### config.mk
export PLATFORM = asap7
export DESIGN_NAME = camera_ctrl
export DESIGN_NICKNAME = d
export VERILOG_FILES = /design/src/rtl/camera_ctrl.sv
export SDC_FILE = /design/constraint.sdc
export NUM_CORES = 1
export LEC_CHECK = 0
export ABC_AREA = 1
export BUFFER_PORTS_ARGS = -buffer_cell BUFx2_ASAP7_75t_R
export CAP_MARGIN = 20
export CORE_ASPECT_RATIO = 0.5
export CORE_UTILIZATION = 54
export CORNER = TC
export DETAILED_ROUTE_END_ITERATION = 7
export PLACE_DENSITY = 0.79
export SYNTH_ARGS = -nofsm -noshare
export SYNTH_HDL_FRONTEND = slang
export SYNTH_SLANG_ARGS = --single-unit
export TNS_END_PERCENT = 100
### constraint.sdc
# times in ps, capacitances in fF
create_clock -name clk -period 330 [get_ports clk]
set_input_delay 16.5 -clock clk [delete_from_list [all_inputs] [get_ports clk]]
set_output_delay 16.5 -clock clk [all_outputs]
set_load 2 [all_outputs]
### src/rtl/camera_ctrl.sv
// camera_ctrl: key-driven camera move sequencer.
// A held key accumulates a move magnitude (cnt); on frame_done the FSM freezes
// cnt and key, waits for the FP datapath to settle, issues a 3-cycle camera load
// aligned to the v0/v1/v2 phase rotation, and then releases the renderer.
//
// Ports:
//   clk, rst           clock, asynchronous active-high reset
//   key_valid/key_code press pulse and 3-bit code (110/111 invalid)
//   key_release        release pulse for the held key
//   frame_done         renderer finished a frame
//   v0, v1, v2         free-running one-hot phase rotation
//   ld_curr_camera     camera register load request (LOAD state only)
//   key, cnt           latched key code and held-cycle count
//   render_start       one-cycle pulse: renderer may start next frame
//   busy               high in COMPUTE, LOAD, DONE
module camera_ctrl #(
    parameter int unsigned PIPE_LAT = 24,
    parameter logic [31:0] CNT_MAX  = 32'h00FF_FFFF
) (
    input  logic        clk,
    input  logic        rst,
    input  logic        key_valid,
    input  logic [2:0]  key_code,
    input  logic        key_release,
    input  logic        frame_done,
    output logic        v0,
    output logic        v1,
    output logic        v2,
    output logic        ld_curr_camera,
    output logic [2:0]  key,
    output logic [31:0] cnt,
    output logic        render_start,
    output logic        busy
);

    // A zero latency still needs one COMPUTE cycle for the exit test.
    localparam int unsigned LAT    = (PIPE_LAT == 0) ? 1 : PIPE_LAT;
    localparam int unsigned WAIT_W = (LAT < 2) ? 1 : $clog2(LAT + 1);

    typedef enum logic [2:0] {
        S_IDLE,
        S_HOLD,
        S_COMPUTE,
        S_LOAD,
        S_DONE
    } state_t;

    state_t              r_state;
    state_t              w_next_state;
    logic [2:0]          r_phase;       // {v2, v1, v0}
    logic [WAIT_W-1:0]   r_wait;
    logic [WAIT_W-1:0]   w_wait_nxt;
    logic                r_rel_pend;
    logic                w_rel_pend_nxt;
    logic [2:0]          r_key;
    logic [2:0]          w_key_nxt;
    logic [31:0]         r_cnt;
    logic [31:0]         w_cnt_nxt;
    logic                r_ld;
    logic                w_ld_nxt;
    logic                r_rs;
    logic                w_rs_nxt;
    logic                r_busy;
    logic                w_busy_nxt;
    logic                w_key_ok;
    logic                w_rel_any;

    assign w_key_ok  = (key_code <= 3'b101);
    assign w_rel_any = r_rel_pend | key_release;

    // State register.
    always_ff @(posedge clk or posedge rst) begin
        if (rst) begin
            r_state <= S_IDLE;
        end else begin
            r_state <= w_next_state;
        end
    end

    // Next-state and next-output logic.
    always_comb begin
        w_next_state   = r_state;
        w_wait_nxt     = r_wait;
        w_rel_pend_nxt = r_rel_pend;
        w_key_nxt      = r_key;
        w_cnt_nxt      = r_cnt;
        w_rs_nxt       = 1'b0;

        case (r_state)
            S_IDLE: begin
                w_rel_pend_nxt = 1'b0;
                if (frame_done) begin
                    w_rs_nxt = 1'b1;
                end
                if (key_valid && w_key_ok && !key_release) begin
                    w_next_state = S_HOLD;
                    w_key_nxt    = key_code;
                    w_cnt_nxt    = 32'd0;
                end
            end
            S_HOLD: begin
                if (r_rel_pend && (r_cnt == 32'd0)) begin
                    // Released before any movement: nothing to load.
                    w_next_state   = S_IDLE;
                    w_rel_pend_nxt = 1'b0;
                    w_rs_nxt       = frame_done;
                end else begin
                    if (key_release) begin
                        w_rel_pend_nxt = 1'b1;
                    end
                    if (!w_rel_any && (r_cnt != CNT_MAX)) begin
                        w_cnt_nxt = r_cnt + 32'd1;
                    end
                    if (frame_done) begin
                        w_next_state = S_COMPUTE;
                        w_wait_nxt   = '0;
                    end
                end
            end
            S_COMPUTE: begin
                w_rel_pend_nxt = w_rel_any;
                if (r_wait != WAIT_W'(LAT)) begin
                    w_wait_nxt = r_wait + WAIT_W'(1);
                end
                // Leave on v2 so the first LOAD cycle lands on v0.
                if ((r_wait >= WAIT_W'(LAT - 1)) && r_phase[2]) begin
                    w_next_state = S_LOAD;
                end
            end
            S_LOAD: begin
                w_rel_pend_nxt = w_rel_any;
                if (r_phase[2]) begin
                    w_next_state = S_DONE;
                    w_cnt_nxt    = 32'd0;
                end
            end
            S_DONE: begin
                if (w_rel_any) begin
                    w_next_state   = S_IDLE;
                    w_rel_pend_nxt = 1'b0;
                end else begin
                    w_next_state = S_HOLD;
                end
            end
            default: begin
                w_next_state   = S_IDLE;
                w_rel_pend_nxt = 1'b0;
            end
        endcase

        w_ld_nxt   = (w_next_state == S_LOAD);
        w_busy_nxt = (w_next_state == S_COMPUTE) || (w_next_state == S_LOAD) ||
                     (w_next_state == S_DONE);
        if (w_next_state == S_DONE) begin
            w_rs_nxt = 1'b1;
        end
    end

    // Datapath and output registers.
    always_ff @(posedge clk or posedge rst) begin
        if (rst) begin
            r_phase    <= 3'b001;
            r_wait     <= '0;
            r_rel_pend <= 1'b0;
            r_key      <= 3'b000;
            r_cnt      <= 32'd0;
            r_ld       <= 1'b0;
            r_rs       <= 1'b0;
            r_busy     <= 1'b0;
        end else begin
            r_phase    <= {r_phase[1:0], r_phase[2]};
            r_wait     <= w_wait_nxt;
            r_rel_pend <= w_rel_pend_nxt;
            r_key      <= w_key_nxt;
            r_cnt      <= w_cnt_nxt;
            r_ld       <= w_ld_nxt;
            r_rs       <= w_rs_nxt;
            r_busy     <= w_busy_nxt;
        end
    end

    assign v0             = r_phase[0];
    assign v1             = r_phase[1];
    assign v2             = r_phase[2];
    assign ld_curr_camera = r_ld;
    assign key            = r_key;
    assign cnt            = r_cnt;
    assign render_start   = r_rs;
    assign busy           = r_busy;

endmodule

; ---- Yosys cells after proc, flatten, opt, wreduce, memory -nomap -nowiden
; Cells that the tools add are included.
[op_classes]
addsub = 2
n_lt_le_gt_ge = 2
eq_ne = 17
mux = 24
n_bitwise = 1
n_reduce_logical = 18
[ops]
columns = cell, count
row1 = $mux 32, 4
row2 = $pmux 32 s3, 1
row3 = $add 32x1->32 const B, 1
row4 = $logic_not 32->1, 1
row5 = $ne 32x24->1 const B, 1
row6 = $mux 3, 5
row7 = $mux 5, 3
row8 = $pmux 3 s5, 1
row9 = $ne 2x2->1 const B, 7
row10 = $eq 3x2->1 const B, 4
row11 = $pmux 5 s2, 1
row12 = $mux 1, 7
row13 = $eq 3x3->1 const B, 2
row14 = $add 5x1->5 const B, 1
row15 = $ge 5x5->1 const B, 1
row16 = $logic_and 1x1->1, 5
row17 = $ne 5x5->1 const B, 1
row18 = $reduce_and 5->1, 1
row19 = $reduce_and 2->1, 2
row20 = $reduce_and 4->1, 1
row21 = $eq 3x1->1 const B, 1
row22 = $le 3x3->1 const B, 1
row23 = $logic_not 3->1, 1
row24 = $ne 3x3->1 const B, 1
row25 = other kinds (8), 10
[totals]
regBits = 50
in_bits = 8
out_inout_bits = 41
wordCells = 73

; ---- Longest topological paths before layout
; Gate-level depths: netlist of run 1.
[depth]
word_depth = 8
mapped_depth = 10
ltp_nobuf = 9

; ---- Worst setup path before layout of run 1
; Ideal clock, no wire load.
[synth_path]
path_kind = reg2reg
startpoint = register r_cnt[1] (netlist: cnt[1])
endpoint = register r_cnt[19] (netlist: cnt[19])
setup_ps = 26.6
arrival_time_ps = 306.4
required_time_ps = 303.4
slack_ps = -3.0
stages_incl_launch_ff = 10
n_path_buf = 0
period_less_slack_ps = 333.0
cell_sequence = DFFASRHQNx1 -> NOR2x2 -> NAND2x1 -> NOR2x1 -> NAND2x1 -> NOR2x1 -> INVx1 -> NOR2x1 -> XOR2x2 -> OAI21x1
[synth_between]
elab_chain_len = 4
word_cells_on_any_way = 11
cone_classes = add/sub (1) / eq/ne (3) / mux (3) / reduce/logical (4)
[synth_lines]
columns = item, line_no
row1 = "start, declared", 57  ; logic [31:0] r_cnt;
row2 = "start signal, assigned", 175  ; r_cnt <= w_cnt_nxt;
row3 = $add 32x1->32 (tied with other cells), 112  ; w_cnt_nxt = r_cnt + 32'd1;
row4 = $mux 32 (tied with other cells), 111  ; if (!w_rel_any && (r_cnt != CNT_MAX)) begin
row5 = $mux 32 / $ne 2x2->1 (equally long branches), n/a
row6 = $pmux 32 s3 / $reduce_and 5->1 (equally long branches), n/a
; Several ways; a longest one is shown, not always the timed one. The select of a mux whose other input is x is not followed.
; A chain may end at the register's enable or synchronous reset.

; ---- Final worst setup path of run 1
[layout_path]
startpoint = register r_cnt[0] (netlist: cnt[0])
endpoint = register r_cnt[7] (netlist: cnt[7])
; Same word-level chain as after synthesis.

==> results.py, run 1 <==
metrics = {
    "floorplan": {
        "die_area_um2": 145,
        "ios": 49,
        "fp.dieW_um": 16.1,
        "core-area_um2": 94.8,
        "initial_core_util_pct": 56.5,
        "die_h_um": 9.04,
        "rows": 25,
    },
    "timing": {
        "fin_skew_ps": 4.85,
        "rsz0062_at_grt": "true",
        "final_hold_viol_count": 0,
        "fmax_mhz": 3100,
        "slew_violations": 0,
        "timing.slew.headroom_pct": 52.5,
        "min_period_ps": 323,
        "fin_crit_sh_pct": 97.8,
        "worst_pin_slew_ps": 152,
        "whs_ps": 4.95,
        "fin_tns_setup_ps": 0,
        "finalSetupViolCount": 0,
    },
    "clock_network": {
        "tritoncts": "built",
        "insertion_delay_ps": 59,
        "path_clk_slew_ps": 28,
        "cts_setup_buffers": 0,
        "cts_buffer_depth": 2,
        "root_buffer": "BUFx4",
        "numCtsBuffers": 5,
        "h-tree-depth": 2,
        "cts_sinks": 50,
    },
    "synth": {
        "synth_area_per_cell_um2": 0.130,
        "netlist_instances": 413,
        "ys_types": 29,
        "ys_ff_latch": 50,
        "ys_warn_count": 1,
        "async_flop_share_pct": 100,
        "synthesis.area_um2": 53.5,
        "synth_flop_cell": "DFFASRHQNx1",
        "seq_area_frac_synth_pct": 35.4,
    },
    "placement": {
        "gp_congestion": 0.576,
        "hpwl_um": 786,
        "dp.cells": 570,
        "portBuffers": 48,
        "postPlaceCellArea_um2": 61.1,
    },
    "finish": {
        "fin_util_pct": 66.5,
        "multi_input_area_um2": 29.2,
        "n_fill_cell": 539,
        "nNetsFinal": 548,
        "drive_gt1_share_pct": 27.6,
        "final_cell_area_um2": 63.0,
        "fin_cells": 590,
        "n_antenna_cell": 0,
        "seq_area_um2": 19.0,
        "syn2layout_area_growth_pct": 17.7,
    },
    "grt": {
        "grt_pass1_wl_um": 1660,
        "grt_max_degree": 50,
        "grt_overflow": 0,
        "grt_pass1_vias": 3495,
        "gr-usage-all-layers_pct": 8.97,
    },
    "critical_path": {
        "critical_path_required_ps": 381,
        "r2r_slack_ps": 7,
        "cp_slowest_cell": "DFFASRHQNx1",
        "path_common_cell": "NOR2x2",
        "r2r-start": "cnt[0]",
        "r2r_end": "cnt[7]",
        "start_kind": "flip-flop",
        "end_kind": "flip-flop",
        "worstPathMaxFanout": 25,
        "worstPathCellList": "NOR2x2 -> NAND2x2 -> NOR2x2 -> AND2x4 -> AOI21x1 -> OAI21x1 -> INVx4 -> OAI22x1",
        "arrival_ps": 374,
        "max_stage_delay_ps": 78,
        "r2r.worst_path.cells": 8,
        "path_class": "flip-flop to flip-flop",
    },
    "power_and_ir_drop": {
        "p_sw_w": 0.0000667,
        "pwr-share-clk_pct": 41.8,
        "power_density_mw_per_mm2": 4130,
        "power.internal_w": 0.000194,
        "p_leak_nw": 59.9,
        "power_frac_seq_pct": 52.3,
        "ir_drop_uv": 1970,
        "p_sw_share_pct": 25.6,
        "power_frac_comb_pct": 5.8,
    },
    "drt": {
        "drt_wl_total_um": 1010,
        "vias_per_cell": 6.47,
        "drc_errors": 0,
        "wl_m4_um": 114,
        "drt-initial-drc-count": 76,
        "wl_per_cell_um": 1.71,
        "first_pass_iters": 4,
        "vias": 3820,
        "wl_m3_um": 499,
        "wl_m2_um": 369,
        "antenna_left": 0,
        "maxUsedRoutingLayer": "M5",
    },
    "run_status": {
        "status": "complete, no violations",
    },
    "hold_path": {
        "whs_endpoint": "r_state[0]",
        "worstHoldStart": "frame_done",
        "hp-class": "primary input to flip-flop",
        "whs_path_depth": 5,
    },
    "run": {
        "max_cap_violations": 0,
    },
}
-- power by group through the flow --
stage	Sequential, W	Combinational (W)	Clock [W]
6_report	0.000136	0.0000151	0.000109
4_1_cts	0.000136	0.0000149	0.000111
3_3_place_gp	0.000141	0.0000123	0
2_1_floorplan	0.000141	0.00000880	0
3_5_place_dp	0.000141	0.0000124	0
5_1_grt	0.000136	0.0000164	0.000116
-- what timing repair did --
item | CTS | global route
resized for setup | 0 | 3
endpoints found under the setup margin | 0 | 21
hold buffers | 13 | 0
hold endpoints to repair | 8 | 0
-- synth_stat cells (7+ instances only) --
cell type | number | area [um^2]
NOR2x1 | 57 | 4.99
INVx1 | 67 | 2.93
DFFASRHQNx1 | 50 | 19.0
AND2x2 | 15 | 1.31
OAI22x1 | 20 | 2.92
NOR3x1 | 7 | 1.12
AO21x1 | 10 | 0.875
OAI21x1 | 30 | 3.50
XOR2x2 | 20 | 3.21
AOI21x1 | 12 | 1.40
AND3x1 | 11 | 0.962
NAND2x1 | 62 | 5.42
BUFx2 | 7 | 0.510
-- worst max-delay path by stage --
stage / from / end / slack [ps]
4_1_cts: cnt[0] / cnt[19] / 8
2_1_floorplan: cnt[1] / cnt[4] / -2
5_1_grt: cnt[0] / cnt[9] / -0.6
3_3_place_gp: cnt[0] / cnt[19] / 14
6_report: cnt[0] / cnt[7] / 7
3_5_place_dp: cnt[0] / cnt[19] / 8
-- flip-flops by register name, summed over array words and instances (netlist names) --
| name | cells |
|---|---|
| r_rel_pend | 1 |
| cnt | 32 |
| key | 3 |
| r_phase | 3 |
| busy | 1 |
| ld_curr_camera | 1 |
| r_wait | 5 |
| r_state | 3 |
| render_start | 1 |
-- placed cells by master (no fill, tap or decap) --
master,synthesis,final
NOR2x2,3,3
AOI21x1,12,12
DFFASRHQNx1,50,50
AND2x4,1,1
OAI21x1,30,30
OR4x1,2,2
XOR2x2,20,20
AND3x1,11,11
AND2x2,15,15
INVx1,67,65
AOI211x1,2,2
TIEHIx1,1,50
INVx4,1,1
BUFx10,0,2
BUFx4,0,5
BUFx4f,4,1
BUFx2,7,61
BUFx3,5,29
NAND3x1,5,5
OR3x1,4,4
OA21x2,3,3
NAND2x1,62,61
NAND2x2,2,3
NOR3x1,7,7
OAI22x1,20,20
INVx2,3,5
AND4x1,5,5
AO21x1,10,10
NOR2x1,57,57
-- worst max-delay path, delay by kind of cell (launching register included) --
| family | cells | cell delay, ps |
|---|---|---|
| AOI/OAI and AO/OA | 3 | 74 |
| DFF | 1 | 78 |
| buffers and inverters | 1 | 38 |
| and+or+nand+nor | 4 | 109 |
-- per-layer routing --
metal	vias to the layer above	GRT usage (%)
M1	1489	-
M2	2070	20.5
M3	223	18.2
M4	38	3.01
M5	0	1.81
M6	0	0
M7	-	0
-- kinds of logic (layout without fill, tap and decap cells) --
kind of cell / Yosys count / in the layout / share of synthesized area (%)
compound gates: 77 / 77 / 17.5
flops: 50 / 50 / 35.4
xor+xnor: 20 / 20 / 5.99
other cells: 1 / 50 / 0.0817
buf+inv: 91 / 169 / 10.1
simple gates: 174 / 174 / 30.9
-- layout make-up --
| cell class | count | share of cell area, % |
|---|---|---|
| multi-input combinational | 271 | 46.3 |
| sequential | 50 | 30.1 |
| timing repair buffer | 91 | 11.3 |
| inverter | 71 | 5.11 |
| tie | 50 | 3.47 |
| tap | 50 | 2.31 |
| clock buffer | 7 | 1.46 |
-- per-stage QoR --
| step | setup slack, ps | power [W] |
|---|---|---|
| detailed placement | 7.72 | 0.000153 |
| global placement | 13.7 | 0.000153 |
| floorplan | -2.40 | 0.000150 |
| global route | -0.592 | 0.000269 |
| finish | 7.23 | 0.000260 |
| CTS | 8.18 | 0.000262 |
(Power assumes the default switching activity.)
==> run 2, diff against run 1 <==
Settings changed: ABC_AREA 1 to default, CORE_UTILIZATION 54 to 53, MAX_ROUTING_LAYER from default to M5.
==> run 2 against run 1 <==
Compared with the run above: critical path depth down 1; first-iteration DRC count up 21%; worst setup slack worse by 0.62 ps; clock skew down 1.0 ps; wire length up 1.9%; fmax down 0.19%; total power rose to 2.8 times the previous value; synthesized cell count down 14%; clock power about the same; clock-buffer cell count up 1; core utilization up 1.0 points; global-route usage up 3.6 points; critical endpoint is now cnt[28]; largest cell class unchanged; largest power group is now combinational logic.
==> results.py, run 2 <==
metrics = {
    "synth": {
        "netlist_instances": 355,
        "synth_area_leaders": "DFFASRHQNx1 40%, OR3x1 5.4%, INVx1 5.2%, OAI21x1 4.5%, OR4x1 4.1%",
        "async_flop_share_pct": 100,
        "seq_area_frac_synth_pct": 40.3,
        "netlist_top_cells_count": "56 x INVx1, 50 x DFFASRHQNx1, 29 x OR3x1",
        "yosysMostFrequentCell": "INVx1",
        "ys_warn_count": 1,
        "synth_flop_cell": "DFFASRHQNx1",
        "ys_ff_latch": 50,
        "yosys.area.top_type": "DFFASRHQNx1",
        "synth_area_per_cell_um2": 0.133,
        "synth_top_area_share_pct": 40.3,
        "ys_types": 36,
        "synthesis.area_um2": 47.1,
    },
    "finish": {
        "drive_gt1_share_pct": 33.3,
        "fin_util_pct": 67.5,
        "largest_register_ffs": 32,
        "n_antenna_cell": 0,
        "layout_commonest_cell": "BUFx2",
        "syn2layout_area_growth_pct": 23.5,
        "n_fill_cell": 478,
        "nNetsFinal": 499,
        "layout.cells.most_common_list": "60 x BUFx2, 55 x INVx1, 50 x DFFASRHQNx1, 50 x TIEHIx1, 39 x BUFx3",
        "multi_input_area_um2": 23.9,
        "seq_area_um2": 19.0,
    },
    "critical_path": {
        "r2r-start": "cnt[4]",
        "worstPathCellList": "OR5x1 -> BUFx3 -> NOR3x1 -> AO31x2 -> BUFx6f -> AOI211x1 -> AO221x2",
        "critical_path_required_ps": 386,
        "start_kind": "flip-flop",
        "worstPathMaxFanout": 10,
        "path_class": "flip-flop to flip-flop",
        "cp_slowest_cell": "OR5x1",
        "max_stage_delay_ps": 67,
        "arrival_ps": 379,
        "crit_start": "cnt[4]",
        "end_kind": "flip-flop",
    },
    "clock_network": {
        "tritoncts": "built",
        "numCtsBuffers": 5,
        "root_buffer": "BUFx4",
        "insertion_delay_ps": 59,
        "cts_sinks": 50,
        "h-tree-depth": 2,
        "cts_buffer_depth": 2,
        "cts_setup_buffers": 0,
        "path_clk_slew_ps": 28,
    },
    "timing": {
        "timing.slew.headroom_pct": 61.7,
        "fin_crit_sh_pct": 98.0,
        "fmax_mhz": 3090,
        "worst_pin_slew_ps": 123,
        "rsz0062_at_grt": "false",
        "slew_violations": 0,
        "final_hold_viol_count": 0,
        "finalSetupViolCount": 0,
        "min_period_ps": 323,
        "fin_tns_setup_ps": 0,
        "fin_skew_ps": 3.84,
    },
    "power_and_ir_drop": {
        "power_frac_seq_pct": 28.4,
        "pwr-share-clk_pct": 15.4,
        "ir_drop_uv": 4630,
        "power.internal_w": 0.000408,
        "p_sw_share_pct": 43.1,
        "p_leak_nw": 48.4,
        "p_sw_w": 0.000310,
        "total_power_w": 0.000718,
        "power_density_mw_per_mm2": 12400,
        "power_frac_comb_pct": 56.2,
    },
    "drt": {
        "wl_per_cell_um": 1.91,
        "vias": 3992,
        "wl_m3_um": 493,
        "wl_m4_um": 135,
        "wl_m2_um": 375,
        "vias_per_cell": 7.39,
        "first_pass_iters": 4,
        "drt_wl_total_um": 1030,
        "drc_errors": 0,
        "antenna_left": 0,
        "drt-initial-drc-count": 92,
    },
    "placement": {
        "portBuffers": 48,
        "hpwl_um": 787,
        "gp_congestion": 0.681,
    },
    "floorplan": {
        "fp.dieW_um": 15.3,
        "core-area_um2": 86.1,
        "rows": 24,
        "ios": 49,
        "die_h_um": 8.66,
        "initial_core_util_pct": 54.7,
        "die_area_um2": 133,
    },
    "grt": {
        "grt_overflow": 0,
        "grt_pass1_vias": 3463,
        "grt_max_degree": 27,
        "grt_pass1_wl_um": 1640,
        "gr-usage-all-layers_pct": 12.5,
    },
    "run_status": {
        "status": "complete, no violations",
    },
    "run": {
        "max_cap_violations": 0,
    },
    "hold_path": {
        "hp-class": "primary input to flip-flop",
        "worstHoldStart": "key_release",
    },
}
==> run 2: cell types whose count changed after synthesis, sizes merged, moves of 11 or more <==
| cell | previous run | this run |
|---|---|---|
| NOR2 | 60 | 14 |
| OR3 | 4 | 30 |
| OAI21 | 30 | 18 |
| OR4 | 2 | 19 |
| INV | 71 | 56 |
| AO21 | 10 | 21 |
| NAND2 | 64 | 17 |
| OA21 | 3 | 18 |
| XOR2 | 20 | 0 |
| OAI22 | 20 | 0 |
==> run 2: logic make-up after synthesis <==
| kind of cell | count (synthesis) | synth area share (%) |
|---|---|---|
| xor+xnor | 1 | 0.341 |
| other cells | 1 | 0.0930 |
| compound gates | 92 | 23.6 |
| simple gates | 133 | 26.8 |
| buf+inv | 78 | 8.96 |
| flops | 50 | 40.3 |
==> run 2: worst max-delay path: cells and delay by family, from the launching register on <==
| family | cells | cell delay (ps) |
|---|---|---|
| AO/OA/AOI/OAI | 3 | 93 |
| AND/OR/NAND/NOR | 2 | 91 |
| buffers and inverters | 2 | 67 |
| flip-flops | 1 | 66 |
==> run 2: repair_timing <==
item | in CTS | in global routing
setup endpoints to repair | 0 | 6
endpoints found under the hold margin | 31 | 0
gates resized for setup | 0 | 1
hold buffers | 11 | 0
==> run 2: cell type report <==
cell class,count,share of cell area (%)
Clock buffer,8,1.66
Inverter,56,4.24
Multi-Input combinational cell,226,41.0
Sequential cell,50,32.6
Tap cell,48,2.41
Tie cell,50,3.76
Timing Repair Buffer,102,14.3
==> run 2: metal layers <==
layer	part of all wire (%)	global-route usage, %	up-vias
M7	0	-	-
M6	0	-	0
M5	2.4	2.44	0
M4	13	2.21	40
M3	48	18.2	318
M2	36	24.3	2161
M1	-	-	1473
==> run 2: metrics by stage <==
stage	area, um^2	hold slack (ps)	setup WS (ps)	instances
after floorplan	49.2	25.4	-2.76	404
after global placement	56.3	43.7	8.58	521
after detailed placement	56.3	44.3	2.93	521
after CTS	58.1	10.0	1.85	540
after global routing	58.1	8.75	0.323	540
final	58.1	11.0	6.61	540
==> run 2: worst paths after layout <==
check / cells after the start / slack, ps / to
min reg2reg: 1 / 50 / r_phase[2]
min: 4 / 11 / r_rel_pend
max in group asynchronous: 5 / 216 / cnt[12]
max reg2reg: 7 / 7 / cnt[28]
min in group asynchronous: 4 / 13 / r_state[2]
max: 7 / 7 / cnt[28]
==> run 2: power groups by stage <==
stage                     Sequential, W  Clock [W]  Combinational (W)
after global routing           0.000206   0.000116           0.000421
after detailed placement       0.000207          0           0.000397
after CTS                      0.000203   0.000110           0.000400
final                          0.000204   0.000111           0.000404
after global placement         0.000207          0           0.000395
after floorplan                0.000205          0           0.000320
